File: src/rtl/spmmio_arb_pkg.sv
// ---------------------------------------------------------------------------
// spmmio_arb_pkg
// Shared definitions for the two-master spmmio bus arbiter:
//   - arb_state_t      : arbiter FSM states (idle, granted to m0, granted to m1)
//   - M0 / M1          : master index constants, also used as the "last served"
//                        pointer value
//   - DEFAULT_TIMEOUT  : default watchdog limit in cycles
//   - IDLE_DATA        : read data presented to a master that does not own the bus
//   - TIMEOUT_DATA     : read data returned with a watchdog-forced ack
//   - wd_count_width() : watchdog counter width, clamped to 8..16 bits
// ---------------------------------------------------------------------------
package spmmio_arb_pkg;

    typedef enum logic [1:0] {
        ST_IDLE = 2'd0,
        ST_GNT0 = 2'd1,
        ST_GNT1 = 2'd2
    } arb_state_t;

    localparam logic M0 = 1'b0;
    localparam logic M1 = 1'b1;

    localparam int DEFAULT_TIMEOUT = 255;

    localparam logic [31:0] IDLE_DATA    = 32'h0000_0000;
    localparam logic [31:0] TIMEOUT_DATA = 32'hFFFF_FFFF;

    // Width needed to count up to 'cycles', never narrower than 8 bits and
    // never wider than 16 bits.
    function automatic int wd_count_width(input int cycles);
        int w;
        w = $clog2(cycles + 1);
        if (w < 8)  w = 8;
        if (w > 16) w = 16;
        return w;
    endfunction

endpackage

File: src/rtl/spmmio_arb_watchdog.sv
// ---------------------------------------------------------------------------
// spmmio_arb_watchdog
// Counts consecutive un-acknowledged slave strobe cycles of the current bus
// owner. On the TIMEOUT_CYCLES-th stalled strobe cycle it asserts force_ack
// for one cycle so the arbiter can terminate the access, and sets a sticky
// timeout flag that only reset clears.
//
// Ports:
//   clk        in   system clock
//   reset      in   synchronous reset, active-high
//   s_cyc      in   slave-side cyc (low while idle or while the owner releases)
//   s_stb      in   slave-side strobe
//   s_ack      in   slave acknowledge
//   force_ack  out  one-cycle forced termination of the stalled access
//   timeout    out  sticky watchdog flag
// ---------------------------------------------------------------------------
module spmmio_arb_watchdog
    import spmmio_arb_pkg::*;
#(
    parameter int TIMEOUT_CYCLES = DEFAULT_TIMEOUT
) (
    input  logic clk,
    input  logic reset,
    input  logic s_cyc,
    input  logic s_stb,
    input  logic s_ack,
    output logic force_ack,
    output logic timeout
);

    localparam int CW = wd_count_width(TIMEOUT_CYCLES);
    // count_reg holds the number of stalled cycles already seen, so the
    // cycle in which it equals LIMIT is the TIMEOUT_CYCLES-th stalled one.
    localparam logic [CW-1:0] LIMIT = CW'(TIMEOUT_CYCLES - 1);

    logic [CW-1:0] count_reg;
    logic          timeout_reg;
    logic          stalled;

    assign stalled   = s_cyc && s_stb && !s_ack;
    assign force_ack = stalled && (count_reg == LIMIT);
    assign timeout   = timeout_reg;

    // s_cyc is low whenever the arbiter is idle and in the cycle an owner
    // releases the bus, so clearing on !s_cyc also covers every grant change.
    always_ff @(posedge clk) begin
        if (reset) begin
            count_reg   <= '0;
            timeout_reg <= 1'b0;
        end else begin
            if (!s_cyc || s_ack || force_ack) begin
                count_reg <= '0;
            end else if (s_stb) begin
                count_reg <= count_reg + 1'b1;
            end
            if (force_ack) begin
                timeout_reg <= 1'b1;
            end
        end
    end

endmodule

File: src/rtl/spmmio_arbiter.sv
// ---------------------------------------------------------------------------
// spmmio_arbiter
// Two-master / one-slave Wishbone arbiter in front of the spmmio decoder.
// Master 0 is the soft CPU, master 1 a secondary master (debug/DMA). The
// grant is held for the owner's whole cyc, so multi-access sequences are
// atomic; ties from idle are broken round-robin against the last owner.
// The grant is registered (one cycle from request to first slave strobe);
// once granted, the owner's signals pass straight through to the slave and
// the slave ack/data pass straight back, so a combinational-ack slave adds
// no latency.
//
// Optional feature (macro SPMMIO_ARB_TIMEOUT_EN): a watchdog forces a
// one-cycle ack with all-ones read data after TIMEOUT_CYCLES stalled strobe
// cycles and sets the sticky timeout_o flag. Without the macro, timeout_o is
// tied low and a stalled slave stalls the bus.
//
// Ports:
//   clk, reset                 clock, synchronous active-high reset
//   m0_* / m1_*                master Wishbone ports (cyc is the request)
//   s_*                        slave-side Wishbone port
//   grant_o                    one-hot owner, bit 0 = m0, bit 1 = m1, 00 idle
//   timeout_o                  sticky watchdog flag
// ---------------------------------------------------------------------------
module spmmio_arbiter
    import spmmio_arb_pkg::*;
#(
    parameter int TIMEOUT_CYCLES = DEFAULT_TIMEOUT
) (
    input  logic        clk,
    input  logic        reset,

    input  logic [23:0] m0_adr_i,
    input  logic        m0_stb_i,
    input  logic        m0_cyc_i,
    input  logic [3:0]  m0_sel_i,
    input  logic        m0_we_i,
    input  logic [31:0] m0_dat_i,
    output logic        m0_ack_o,
    output logic [31:0] m0_dat_o,

    input  logic [23:0] m1_adr_i,
    input  logic        m1_stb_i,
    input  logic        m1_cyc_i,
    input  logic [3:0]  m1_sel_i,
    input  logic        m1_we_i,
    input  logic [31:0] m1_dat_i,
    output logic        m1_ack_o,
    output logic [31:0] m1_dat_o,

    output logic [23:0] s_adr_o,
    output logic        s_stb_o,
    output logic        s_cyc_o,
    output logic [3:0]  s_sel_o,
    output logic        s_we_o,
    output logic [31:0] s_dat_o,
    input  logic        s_ack_i,
    input  logic [31:0] s_dat_i,

    output logic [1:0]  grant_o,
    output logic        timeout_o
);

    arb_state_t state_reg;
    logic       last_reg;
    logic       force_ack;

    // ------------------------------------------------------------------
    // Arbitration FSM: state and last-served pointer.
    // ------------------------------------------------------------------
    always_ff @(posedge clk) begin
        if (reset) begin
            state_reg <= ST_IDLE;
            last_reg  <= M1;            // m0 wins the first tie
        end else begin
            unique case (state_reg)
                ST_IDLE: begin
                    if (m0_cyc_i && m1_cyc_i) begin
                        if (last_reg == M0) begin
                            state_reg <= ST_GNT1;
                            last_reg  <= M1;
                        end else begin
                            state_reg <= ST_GNT0;
                            last_reg  <= M0;
                        end
                    end else if (m0_cyc_i) begin
                        state_reg <= ST_GNT0;
                        last_reg  <= M0;
                    end else if (m1_cyc_i) begin
                        state_reg <= ST_GNT1;
                        last_reg  <= M1;
                    end
                end
                // The owner keeps the bus while its cyc is high; on release
                // a waiting master is handed the bus without an idle cycle.
                ST_GNT0: begin
                    if (!m0_cyc_i) begin
                        if (m1_cyc_i) begin
                            state_reg <= ST_GNT1;
                            last_reg  <= M1;
                        end else begin
                            state_reg <= ST_IDLE;
                        end
                    end
                end
                ST_GNT1: begin
                    if (!m1_cyc_i) begin
                        if (m0_cyc_i) begin
                            state_reg <= ST_GNT0;
                            last_reg  <= M0;
                        end else begin
                            state_reg <= ST_IDLE;
                        end
                    end
                end
                default: state_reg <= ST_IDLE;
            endcase
        end
    end

    // ------------------------------------------------------------------
    // Slave-side mux and grant decode.
    // ------------------------------------------------------------------
    always_comb begin
        grant_o = 2'b00;
        s_adr_o = '0;
        s_stb_o = 1'b0;
        s_cyc_o = 1'b0;
        s_sel_o = '0;
        s_we_o  = 1'b0;
        s_dat_o = '0;
        unique case (state_reg)
            ST_GNT0: begin
                grant_o = 2'b01;
                s_adr_o = m0_adr_i;
                s_stb_o = m0_stb_i;
                s_cyc_o = m0_cyc_i;
                s_sel_o = m0_sel_i;
                s_we_o  = m0_we_i;
                s_dat_o = m0_dat_i;
            end
            ST_GNT1: begin
                grant_o = 2'b10;
                s_adr_o = m1_adr_i;
                s_stb_o = m1_stb_i;
                s_cyc_o = m1_cyc_i;
                s_sel_o = m1_sel_i;
                s_we_o  = m1_we_i;
                s_dat_o = m1_dat_i;
            end
            default: ;
        endcase
    end

    // ------------------------------------------------------------------
    // Master-side responses. Kept separate from the slave mux because
    // force_ack is derived from s_stb_o/s_cyc_o.
    // ------------------------------------------------------------------
    always_comb begin
        m0_ack_o = 1'b0;
        m0_dat_o = IDLE_DATA;
        m1_ack_o = 1'b0;
        m1_dat_o = IDLE_DATA;
        unique case (state_reg)
            ST_GNT0: begin
                m0_ack_o = s_ack_i | force_ack;
                m0_dat_o = force_ack ? TIMEOUT_DATA : s_dat_i;
            end
            ST_GNT1: begin
                m1_ack_o = s_ack_i | force_ack;
                m1_dat_o = force_ack ? TIMEOUT_DATA : s_dat_i;
            end
            default: ;
        endcase
    end

`ifdef SPMMIO_ARB_TIMEOUT_EN
    spmmio_arb_watchdog #(
        .TIMEOUT_CYCLES (TIMEOUT_CYCLES)
    ) u_watchdog (
        .clk       (clk),
        .reset     (reset),
        .s_cyc     (s_cyc_o),
        .s_stb     (s_stb_o),
        .s_ack     (s_ack_i),
        .force_ack (force_ack),
        .timeout   (timeout_o)
    );
`else
    assign force_ack = 1'b0;
    assign timeout_o = 1'b0;
    // Parameter kept in the port list so both builds share one interface.
    logic [31:0] unused_timeout_cfg;
    assign unused_timeout_cfg = 32'(TIMEOUT_CYCLES);
`endif

endmodule

File: config.mk
export PLATFORM = asap7
export DESIGN_NAME = spmmio_arbiter
export DESIGN_NICKNAME = d
export VERILOG_FILES = /design/src/rtl/spmmio_arb_pkg.sv /design/src/rtl/spmmio_arb_watchdog.sv /design/src/rtl/spmmio_arbiter.sv
export SDC_FILE = /design/constraint.sdc
export NUM_CORES = 1
export LEC_CHECK = 0
export BUFFER_PORTS_ARGS = -buffer_cell BUFx2_ASAP7_75t_R
export CAP_MARGIN = 20
export CORE_MARGIN = 1.2
export CORE_UTILIZATION = 31
export CORNER = BC
export CTS_CLUSTER_SIZE = 16
export DETAILED_ROUTE_END_ITERATION = 10
export PLACE_DENSITY = 0.95
export RECOVER_POWER = 25
export SYNTH_ARGS = -nofsm -noshare
export SYNTH_HDL_FRONTEND = slang
export SYNTH_SLANG_ARGS = --single-unit
File: constraint.sdc
# times in ps, capacitances in fF
create_clock -name clk -period 390 [get_ports clk]
set_clock_uncertainty 10 [all_clocks]
set_input_delay 97.5 -clock clk [delete_from_list [all_inputs] [get_ports clk]]
set_output_delay 97.5 -clock clk [all_outputs]
set_load 0.5 [all_outputs]
* Word-level counts from Yosys, hierarchy flattened
Cells that the tools add are included.
Storage, ports and cells: bits in registers 3, output and inout port bits 132, logic and storage cells 41
Cells by class: equal/unequal tests 6, mux-type cells 28, reduce and logical (&&, ||, !) cells 5
Operators by type and width (number):
- $mux 32 | 2
- $pmux 32 s2 | 1
- $pmux 24 s2 | 1
- $mux 2 | 7
- $mux 1 | 10
- $pmux 4 s2 | 1
- $ne 2x2->1 const B | 3
- $pmux 1 s2 | 3
- $pmux 2 s3 | 1
- $ne 4x4->1 const B | 1
- $pmux 2 s2 | 1
- $reduce_and 4->1 | 1
- $pmux 1 s3 | 1
- $reduce_and 3->1 | 1
- $reduce_bool 3->1 | 1
- $eq 2x1->1 const B | 1
- $eq 2x2->1 const B | 1
- $logic_not 2->1 | 1
- $logic_and 1x1->1 | 1

* Logic depth before layout (Yosys ltp)
Gate-level depths: netlist of the first run.
depth after elaboration 4, mapped depth 5, mapped depth without buffers 3

* Worst setup path before layout of the first run
OpenSTA, ideal clock, no wires.
path kind register to output, from register state_reg[0], to output s_adr_o[0], data arrival time 123.7 ps, data required time 282.5 ps, setup slack 158.8 ps, cell stages (with the launch flop) 5, buffers on the path 1, cell sequence DFFHQNx1 INVx2 AND2x4 BUFx2 AO22x2
Between the ends: longest elaborated chain between the ends 2, elaborated cells between the ends (all ways) 3, classes of those cells eq/ne: 2; mux: 1
RTL lines:
- start, declared | RTL line spmmio_arbiter.sv:63 | arb_state_t state_reg;
- start signal, assigned | RTL line spmmio_arbiter.sv:72 | state_reg <= ST_IDLE;
- start signal, assigned | RTL line spmmio_arbiter.sv:79 | state_reg <= ST_GNT1;
- start signal, assigned | RTL line spmmio_arbiter.sv:82 | state_reg <= ST_GNT0;
- $eq 2x2->1 / $eq 2x1->1 (equally long branches) | RTL line spmmio_arbiter.sv:131 | unique case (state_reg)
- $pmux 24 s2 (*) | RTL line spmmio_arbiter.sv:131
- end, declared | RTL line spmmio_arbiter.sv:50 | output logic [23:0] s_adr_o,
Mark *: on every way between the ends. The rest lies on a longest branch, timed or not.

* Final worst setup path of the first run
from register state_reg[1], to output s_adr_o[23]
Same word-level chain as after synthesis.

==> results by group, run 1 <==
Outcome
  • Status: complete, no violations

GRT
  • Largest net degree at the start of global routing: 65
  • Vias in the first global route: 3218
  • Overflow after GRT: 0
  • First-pass GRT wire length: 1810 µm
  • Gr usage total: between 10% and 20%

Synthesis
  • Post-synthesis net count: 339
  • Async set or reset register ratio after synthesis: 0%
  • Cells after synthesis: around 180
  • Avg Cell Area, Syn: roughly 0.11 µm²
  • Sequential share of the synthesized area: under 10%
  • Synth unique cells: 22
  • Synth warn: 1
  • FF+latch count, synth: 3
  • Synth Flop Type: DFFHQNx1
  • Synth Cell Area: ~20 µm²

Pwr
  • Leakage: roughly 26 nW
  • VDD IR max: 1100 µV
  • Total power: 0.164 mW
  • PD cells: around 4000 nW/µm²

Layout
  • Fill cell count: 326
  • Synthesis-to-layout area growth: 102%
  • Final Cell Area: 41.0 µm²
  • Diode count: 0
  • Layout net count: 610
  • Share of layout cells above drive strength 1: between 80% and 90%
  • Max FFs per register: 2

Critical path
  • Worst setup SP type: register
  • Type of the worst setup path: register to output pin
  • CP required: between 200 and 300 ps
  • Crit end category: output pin
  • Critical Path AT: 247 ps
  • Crit-path max FO: 64

Place
  • Placed standard-cell area: 40.7 µm²
  • I/O Buffers: approximately 290
  • Placer congestion estimate: 0.666
  • HPWL Detailed: 1110 µm

STA
  • Final hold viol count: 0
  • Min Tclk post-route: between 300 and 400 ps
  • Sum Neg Setup Slack: 0 ps
  • Hold slack: 47.5 ps
  • Slew at the pin closest to its max-slew limit: 113 ps
  • RSZ-0062 raised after global routing: false
  • Fin crit share: 90.9%
  • Fmax: 2820 MHz
  • Setup violators final: 0
  • Final Max Slew Viols: 0
  • Relative slew slack: 64.7%

Drt
  • WL final: 1290 µm
  • Vias: 3425
  • DRC: 0
  • DRT antenna net count: 0
  • DR iter-0 viols: around 120
  • Drt wl/cell: 2.54 µm
  • DR vias/cell: approximately 6.8
  • Initial DRT Pass Iterations: 3

Min path
  • Hold Crit Class: register to register

Clock tree
  • H-tree depth: 1
  • Longest Clk Path Bufs: 2
  • Clock Tree Root: BUFx2
  • # hold bufs at CTS: 0
  • Post-CTS Setup Bufs: 0
  • CTS tree: done
  • Post_cts resized: 0
  • Total CTS buffers: 3
  • Worst-skew pair later-pin latency: 25 ps
  • Clk sinks: 3
  • Clock-pin transition on the worst setup and hold timing paths: ~7.6 ps

Floorplan
  • # IOs: around 300
  • Starting Density: around 32%
  • Die height: 10.5 µm
  • Width of the die: 10.5 µm
  • Row count: 29
  • DIE AREA: between 100 and 150 µm²
  • Placeable Area: 62.6 µm²

Job
  • Total of max-cap violations: 0
routing by layer:
layer	up-vias	wire length [µm]	GRT usage, %
M1	1243	-	-
M2	1595	359	23.0
M3	404	518	23.4
M4	181	236	9.35
M5	2	170	8.79
M6	0	0	0
M7	-	0	0
worst paths after layout:
check	slack, ps	cells after the start	endpoint	startpoint
min reg2reg	48	2	last_reg$_SDFFE_PP1P_	last_reg$_SDFFE_PP1P_
max reg2reg	211	3	last_reg$_SDFFE_PP1P_	state_reg[0]$_SDFFE_PP0P_
min	48	2	last_reg$_SDFFE_PP1P_	last_reg$_SDFFE_PP1P_
max	35	4	s_adr_o[23]	state_reg[1]$_SDFFE_PP0P_
metrics by stage:
stage	util (%)	cells	worst slack, ps
floorplan	-	178	159
global placement	65.1	502	91.0
detailed placement	65.1	502	88.6
CTS	65.5	506	60.9
global route	65.5	506	29.9
finish	65.5	506	35.4
cells by family after synthesis:
family	share of synthesized area, %
flip-flops	4.32
other	0.216
AO/OA/AOI/OAI	48.6
AND/OR/NAND/NOR	32.2
buffers and inverters	14.6
cell usage in the layout, fill, tap and decap left out:
cell type    n
BUFx2      297
AND3x1      67
AO22x2      59
AO22x1       5
INVx1        3
DFFHQNx1     3
OA211x2      2
INVx8        1
AND2x6       1
INVx2        1
AND2x4       1
NAND2x1      1
OAI21x1      1
NOR2x1       1
OR3x1        1
OA22x2       1
OA21x2       1
AND2x2       1
TIELOx1      1
where the power goes:
| group | switching [mW] | internal (mW) | leakage [nW] |
|---|---|---|---|
| combinational | 0.0502 | 0.0800 | 25.6 |
| clock | 0.00634 | 0.0134 | 0.174 |
| sequential | 0.00152 | 0.0129 | 0.461 |
final cells by class:
cell class | instances | area (µm²) | share of cell area, %
Clock buffer | 4 | 0.292 | 0.711
Inverter | 5 | 0.335 | 0.818
Multi-Input combinational cell | 142 | 16.4 | 40.0
Sequential cell | 3 | 0.875 | 2.13
Tap cell | 58 | 1.69 | 4.13
Tie cell | 1 | 0.0437 | 0.107
Timing Repair Buffer | 293 | 21.4 | 52.1
worst max-delay path, cell delays in order, from the launching register on:
cell,delay [ps]
DFFHQNx1,51
BUFx2,49
AND2x4,52
AO22x1,34
BUFx2,15
Yosys cell counts, types with 2 or more instances:
cell	instances	area share, %
BUFx6f	6	4.3
AND3x1	67	29
BUFx2	18	6.5
BUFx3	2	0.86
AO22x2	59	42
DFFHQNx1	3	4.3
OA211x2	2	1.2
INVx1	3	0.65
AO22x1	5	3.2
Note: power is estimated with default switching activity, not from simulation.
==> run 2: changes to the inputs <==
ABC_AREA = 1   (was default)
CORE_UTILIZATION = 33   (was 31)
==> run 2 against run 1 <==
Effect of this change:
- die area rose by 3.5%
- sequential power rose by 27%
- first-iteration DRC count rose by 1.7%
- critical path type unchanged
- largest cell class unchanged
==> results by group, run 2 <==
Layout
  • Synthesis-to-layout area growth: 91.1%
  • Layout net count: 626
  • Share of layout cells above drive strength 1: between 70% and 80%
  • Most common cell after layout, fill and taps aside: BUFx2
  • Diode count: 0
  • Commonest non-fill, non-tap cells in the layout: BUFx2, AND3x1, AO22x2, NOR2x1, NAND2x1
  • Max FFs per register: 2

Pwr
  • PD cells: between 6000 and 7000 nW/µm²
  • Leakage: 27.8 nW
  • Comb pwr share: 86.3%
  • Seq pwr share: around 6.6%
  • Total power: approximately 0.28 mW
  • Switching share of total power: 40.9%
  • Switching Power: 0.113 mW
  • P_int: 0.163 mW
  • VDD IR max: between 1500 and 2000 µV
  • Clock power frac: 7.1%

Critical path
  • Crit-path leading delay family: buffers and inverters
  • Worst setup SP type: register
  • FF-to-FF Start: state_reg[1]$_SDFFE_PP0P_
  • Crit end category: output pin
  • Critical Path AT: 241 ps
  • Worst path bufs/invs: 3
  • Crit path largest cell delay: 43 ps
  • CP required: roughly 280 ps
  • Critical Path, Cell by Cell: BUFx3, NAND2x2, INVx5, AO22x2, BUFx2
  • Type of the worst setup path: register to output pin
  • Crit-path max FO: 63
  • CP Launch Point: state_reg[1]$_SDFFE_PP0P_
  • Slowest stage cell on the critical path: DFFHQNx1

Clock tree
  • CTS tree: done
  • Total CTS buffers: 3
  • # hold bufs at CTS: 0
  • Post_cts resized: 0
  • Clock-pin transition on the worst setup and hold timing paths: 7 ps
  • Worst-skew pair later-pin latency: around 25 ps
  • Clk sinks: 3
  • Clock Tree Root: BUFx2
  • Longest Clk Path Bufs: 2
  • H-tree depth: 1
  • Post-CTS Setup Bufs: 0

Synthesis
  • Adder-cell share of the synthesized area: 0%
  • Sequential share of the synthesized area: 3.88%
  • Largest area contributor in the netlist: AO22x2
  • Synth warn: 1
  • Combinational family with the most area after synthesis: compound AO/OA/AOI/OAI gates
  • XOR/XNOR share of the synthesized area: 0%
  • Synth Flop Type: DFFHQNx1
  • Cells after synthesis: between 150 and 200
  • Yosys top cell area share: 38.1%
  • FF+latch count, synth: 3
  • Synth unique cells: 24
  • Avg Cell Area, Syn: 0.116 µm²
  • Top cells by area, synth: AO22x2, AND3x1, BUFx2
  • Synth Cell Area: 22.6 µm²
  • Post-synthesis compound-gate area fraction: 43.0%
  • Most common cell in the netlist: AND3x1
  • Post-synthesis simple-gate area fraction: 37.8%
  • Commonest cells in the synthesized netlist: AND3x1, AO22x2, BUFx2, BUFx6f
  • Async set or reset register ratio after synthesis: 0%
  • Post-synthesis net count: about 360

STA
  • Fmax: ~2900 MHz
  • Sum Neg Setup Slack: 0 ps
  • Slew at the pin closest to its max-slew limit: roughly 100 ps
  • Final hold viol count: 0
  • RSZ-0062 raised after global routing: false
  • Fin crit share: about nine tenths
  • Setup violators final: 0
  • Relative slew slack: 67.9%
  • Final Max Slew Viols: 0
  • Min Tclk post-route: 348 ps

Drt
  • WL final: around 1300 µm
  • Initial DRT Pass Iterations: 2
  • DR iter-0 viols: 123
  • Vias: 3583
  • DRT antenna net count: 0
  • DRC: 0
  • DR vias/cell: between 6 and 7
  • Drt wl/cell: 2.57 µm

Floorplan
  • # IOs: slightly below 300
  • Row count: 30
  • Starting Density: 33.9%
  • Placeable Area: 66.5 µm²
  • DIE AREA: approximately 110 µm²
  • Die height: 10.7 µm
  • Width of the die: 10.7 µm

GRT
  • Vias in the first global route: 3307
  • Gr usage total: 13.1%
  • First-pass GRT wire length: 1860 µm
  • Overflow after GRT: 0
  • Largest net degree at the start of global routing: 64

Place
  • HPWL Detailed: about 1200 µm
  • I/O Buffers: 291
  • Placer congestion estimate: 0.645

Min path
  • Hold Crit Class: register to register
  • Hold Crit Start: last_reg$_SDFFE_PP1P_

Job
  • Total of max-cap violations: 0

Outcome
  • Status: complete, no violations
[run 2: power by group through the flow]
stage | clock network, mW | registers [mW] | logic (mW)
CTS | 0.0198 | 0.0184 | 0.239
finish | 0.0196 | 0.0183 | 0.239
global route | 0.0207 | 0.0185 | 0.248
floorplan | 0 | 0.0188 | 0.141
global placement | 0 | 0.0185 | 0.235
detailed placement | 0 | 0.0186 | 0.239
[run 2: worst paths after layout]
| kind | endpoint | slack [ps] | cells past startpoint |
|---|---|---|---|
| worst max-delay path | s_dat_o[0] | 42 | 5 |
| worst min-delay path | last_reg$_SDFFE_PP1P_ | 42 | 3 |
| worst max register to register | state_reg[1]$_SDFFE_PP0P_ | 156 | 7 |
| worst min register to register | last_reg$_SDFFE_PP1P_ | 42 | 3 |
[run 2: cells by family (layout without fill, tap and decap cells)]
group,count (synthesis),in the layout
AOI/OAI and AO/OA,68,68
and+or+nand+nor,87,87
buffers and inverters,35,305
DFF,3,3
other,1,1
[run 2: metrics by stage]
stage                     hold slack (ps)  util, %  area [µm²]  cells  setup slack [ps]
after floorplan                      39.8        -        22.6    194               138
after CTS                            42.6     65.0        43.2    524              56.2
after global routing                 45.3     64.8        43.1    524              37.3
after global placement               41.9     64.6        43.0    520              87.1
final                                42.0     64.8        43.1    524              41.7
after detailed placement             42.2     64.6        43.0    520              84.2
[run 2: routing by layer]
metal / vias up / global-route usage, % / wire length [µm]
M1: 1284 / - / -
M2: 1677 / 24.6 / 386
M3: 422 / 25.3 / 576
M4: 200 / 6.67 / 209
M5: 0 / 7.85 / 177
M6: 0 / 0 / 0
M7: - / 0 / 0
[run 2: final cells by class]
class	count	area, µm²
Clock buffer	4	0.292
Inverter	7	0.539
Tie cell	1	0.0437
Multi-Input combinational cell	155	18.1
Tap cell	60	1.75
Fill cell	365	23.4
Sequential cell	3	0.875
Timing Repair Buffer	294	21.5
[run 2: worst register-to-register path, stage by stage (launching register included)]
cell and delay [ps]:
DFFHQNx1 43, BUFx3 43, INVx3 53, NAND3x1 34, NAND2x2 13, NOR2x2 11, NAND2x1 8, AOI21x1 9
==> run 3: changes to the inputs <==
GPL_TIMING_DRIVEN = 0   (was default)
==> run 3 against run 2 <==
Effect of this change:
- register-to-register slack improved by 60 ps
- design area up 5.1%
- die area stayed put
- flip-flop and latch count did not move
- cell count up 4.6%
- fmax up 12%
- routed wire length grew 3.4%
- via count rose by 3.7%
- critical path type unchanged
==> results by group, run 3 (synthesis results as in run 2) <==
Outcome
  • Status: complete, no violations

GRT
  • Vias in the first global route: 3435
  • Largest net degree at the start of global routing: 11
  • Gr usage total: 13.5%
  • Overflow after GRT: 0
  • First-pass GRT wire length: 1920 µm

Pwr
  • Clock power frac: 6.7%
  • Switching Power: approximately 0.12 mW
  • VDD IR max: 1190 µV
  • Comb pwr share: 87.2%
  • Seq pwr share: 6.1%
  • Switching share of total power: 39.8%
  • P_int: 0.177 mW
  • Leakage: 30.0 nW
  • PD cells: 6500 nW/µm²

Critical path
  • Critical Path AT: 204 ps
  • Cell mode on critical path: BUFx2
  • Type of the worst setup path: register to output pin
  • CP required: 283 ps
  • Crit end category: output pin
  • Critical Path, Cell by Cell: BUFx2, NOR2x1, BUFx2, AO22x2, BUFx2
  • Crit path largest cell delay: 51 ps
  • Crit-path max FO: 10
  • Slowest stage cell on the critical path: DFFHQNx1
  • CP Launch Point: state_reg[1]$_SDFFE_PP0P_
  • FF-to-FF Start: state_reg[1]$_SDFFE_PP0P_
  • Worst setup SP type: register

Drt
  • WL final: 1400 µm
  • Vias: between 3000 and 4000
  • DRC: 0
  • DR iter-0 viols: 56
  • DR vias/cell: a little under 7
  • Drt wl/cell: 2.55 µm
  • DRT antenna net count: 0
  • Initial DRT Pass Iterations: 3

Clock tree
  • H-tree depth: 1
  • CTS tree: done
  • Worst-skew pair later-pin latency: ~25 ps
  • Post_cts resized: 0
  • Clock Tree Root: BUFx2
  • Clock-pin transition on the worst setup and hold timing paths: around 7.3 ps
  • # hold bufs at CTS: 0
  • Longest Clk Path Bufs: 2
  • Total CTS buffers: 3
  • Clk sinks: 3
  • Post-CTS Setup Bufs: 0

Floorplan
  • Starting Density: 33.9%
  • DIE AREA: roughly 110 µm²
  • Placeable Area: 66.5 µm²
  • Width of the die: 10.7 µm
  • # IOs: 293
  • Row count: 30
  • Die height: 10.7 µm

Layout
  • Max FFs per register: 2
  • Diode count: 0
  • Commonest non-fill, non-tap cells in the layout: BUFx2, AND3x1, AO22x2, NAND2x1, NOR2x1
  • Fill cell count: 362
  • Layout net count: 650
  • Fin util: between 60% and 70%
  • Share of layout cells above drive strength 1: 79.5%
  • Most common cell after layout, fill and taps aside: BUFx2
  • Synthesis-to-layout area growth: 101%
  • Non-Filler Instances: 548

STA
  • Sum Neg Setup Slack: 0 ps
  • Fmax: roughly 3200 MHz
  • Hold slack: 45.0 ps
  • Min Tclk post-route: approximately 310 ps
  • Slew at the pin closest to its max-slew limit: 51.8 ps
  • Relative slew slack: a little over four fifths
  • Final Max Slew Viols: 0
  • Fin crit share: 80.0%
  • Final hold viol count: 0
  • Setup violators final: 0
  • RSZ-0062 raised after global routing: false

Job
  • Total of max-cap violations: 0

Place
  • HPWL Detailed: 1240 µm
  • Placer congestion estimate: 0.623
  • I/O Buffers: 290
  • # placed instances: 544

Min path
  • Hold Crit Class: register to register
  • Hold Crit Start: last_reg$_SDFFE_PP1P_
==> run 3: power groups by stage <==
stage | Combinational [mW] | Clock, mW | Sequential (mW)
detailed placement | 0.260 | 0 | 0.0190
floorplan | 0.141 | 0 | 0.0188
finish | 0.257 | 0.0196 | 0.0181
CTS | 0.261 | 0.0198 | 0.0189
global placement | 0.257 | 0 | 0.0189
global route | 0.267 | 0.0204 | 0.0183
==> run 3: final cells by class <==
| cell class | instances | area, µm² | share of cell area (%) |
|---|---|---|---|
| repair buffers | 290 | 21.1 | 46.6 |
| multi-input cells | 155 | 17.9 | 39.5 |
| plain buffers | 28 | 2.81 | 6.21 |
| clock buffers | 4 | 0.292 | 0.643 |
| inverters | 7 | 0.510 | 1.13 |
| tie cells | 1 | 0.0437 | 0.0965 |
| flip-flops and latches | 3 | 0.875 | 1.93 |
| well taps | 60 | 1.75 | 3.86 |
==> run 3: through the flow <==
step           setup WS (ps)  total power, mW  instance area [µm²]
2_1_floorplan            138            0.160                 22.6
3_3_place_gp             119            0.276                 45.4
3_5_place_dp             117            0.279                 45.4
4_1_cts                 92.8            0.299                 45.7
5_1_grt                 70.7            0.306                 45.3
6_report                78.1            0.295                 45.3
==> run 3: worst max-delay path: cells and delay by family (launching register included) <==
kind | cells | cell delay (ps)
buffers and inverters | 3 | 75
flip-flops | 1 | 51
AND/OR/NAND/NOR | 1 | 28
AO/OA/AOI/OAI | 1 | 23
==> run 3: final timing paths <==
| kind | end | slack, ps | cells after the start |
|---|---|---|---|
| worst max register to register | state_reg[0]$_SDFFE_PP0P_ | 217 | 6 |
| worst max-delay path | s_adr_o[2] | 78 | 5 |
| worst min-delay path | last_reg$_SDFFE_PP1P_ | 45 | 3 |
| worst min register to register | last_reg$_SDFFE_PP1P_ | 45 | 3 |
==> run 3: layer usage <==
metal | wire length, µm | GRT usage, % | part of all wire, %
M2 | 361 | 23.4 | 26
M3 | 620 | 27.8 | 44
M4 | 242 | 7.71 | 17
M5 | 171 | 7.44 | 12
M6 | 0 | 0 | 0
M7 | 0 | 0 | 0
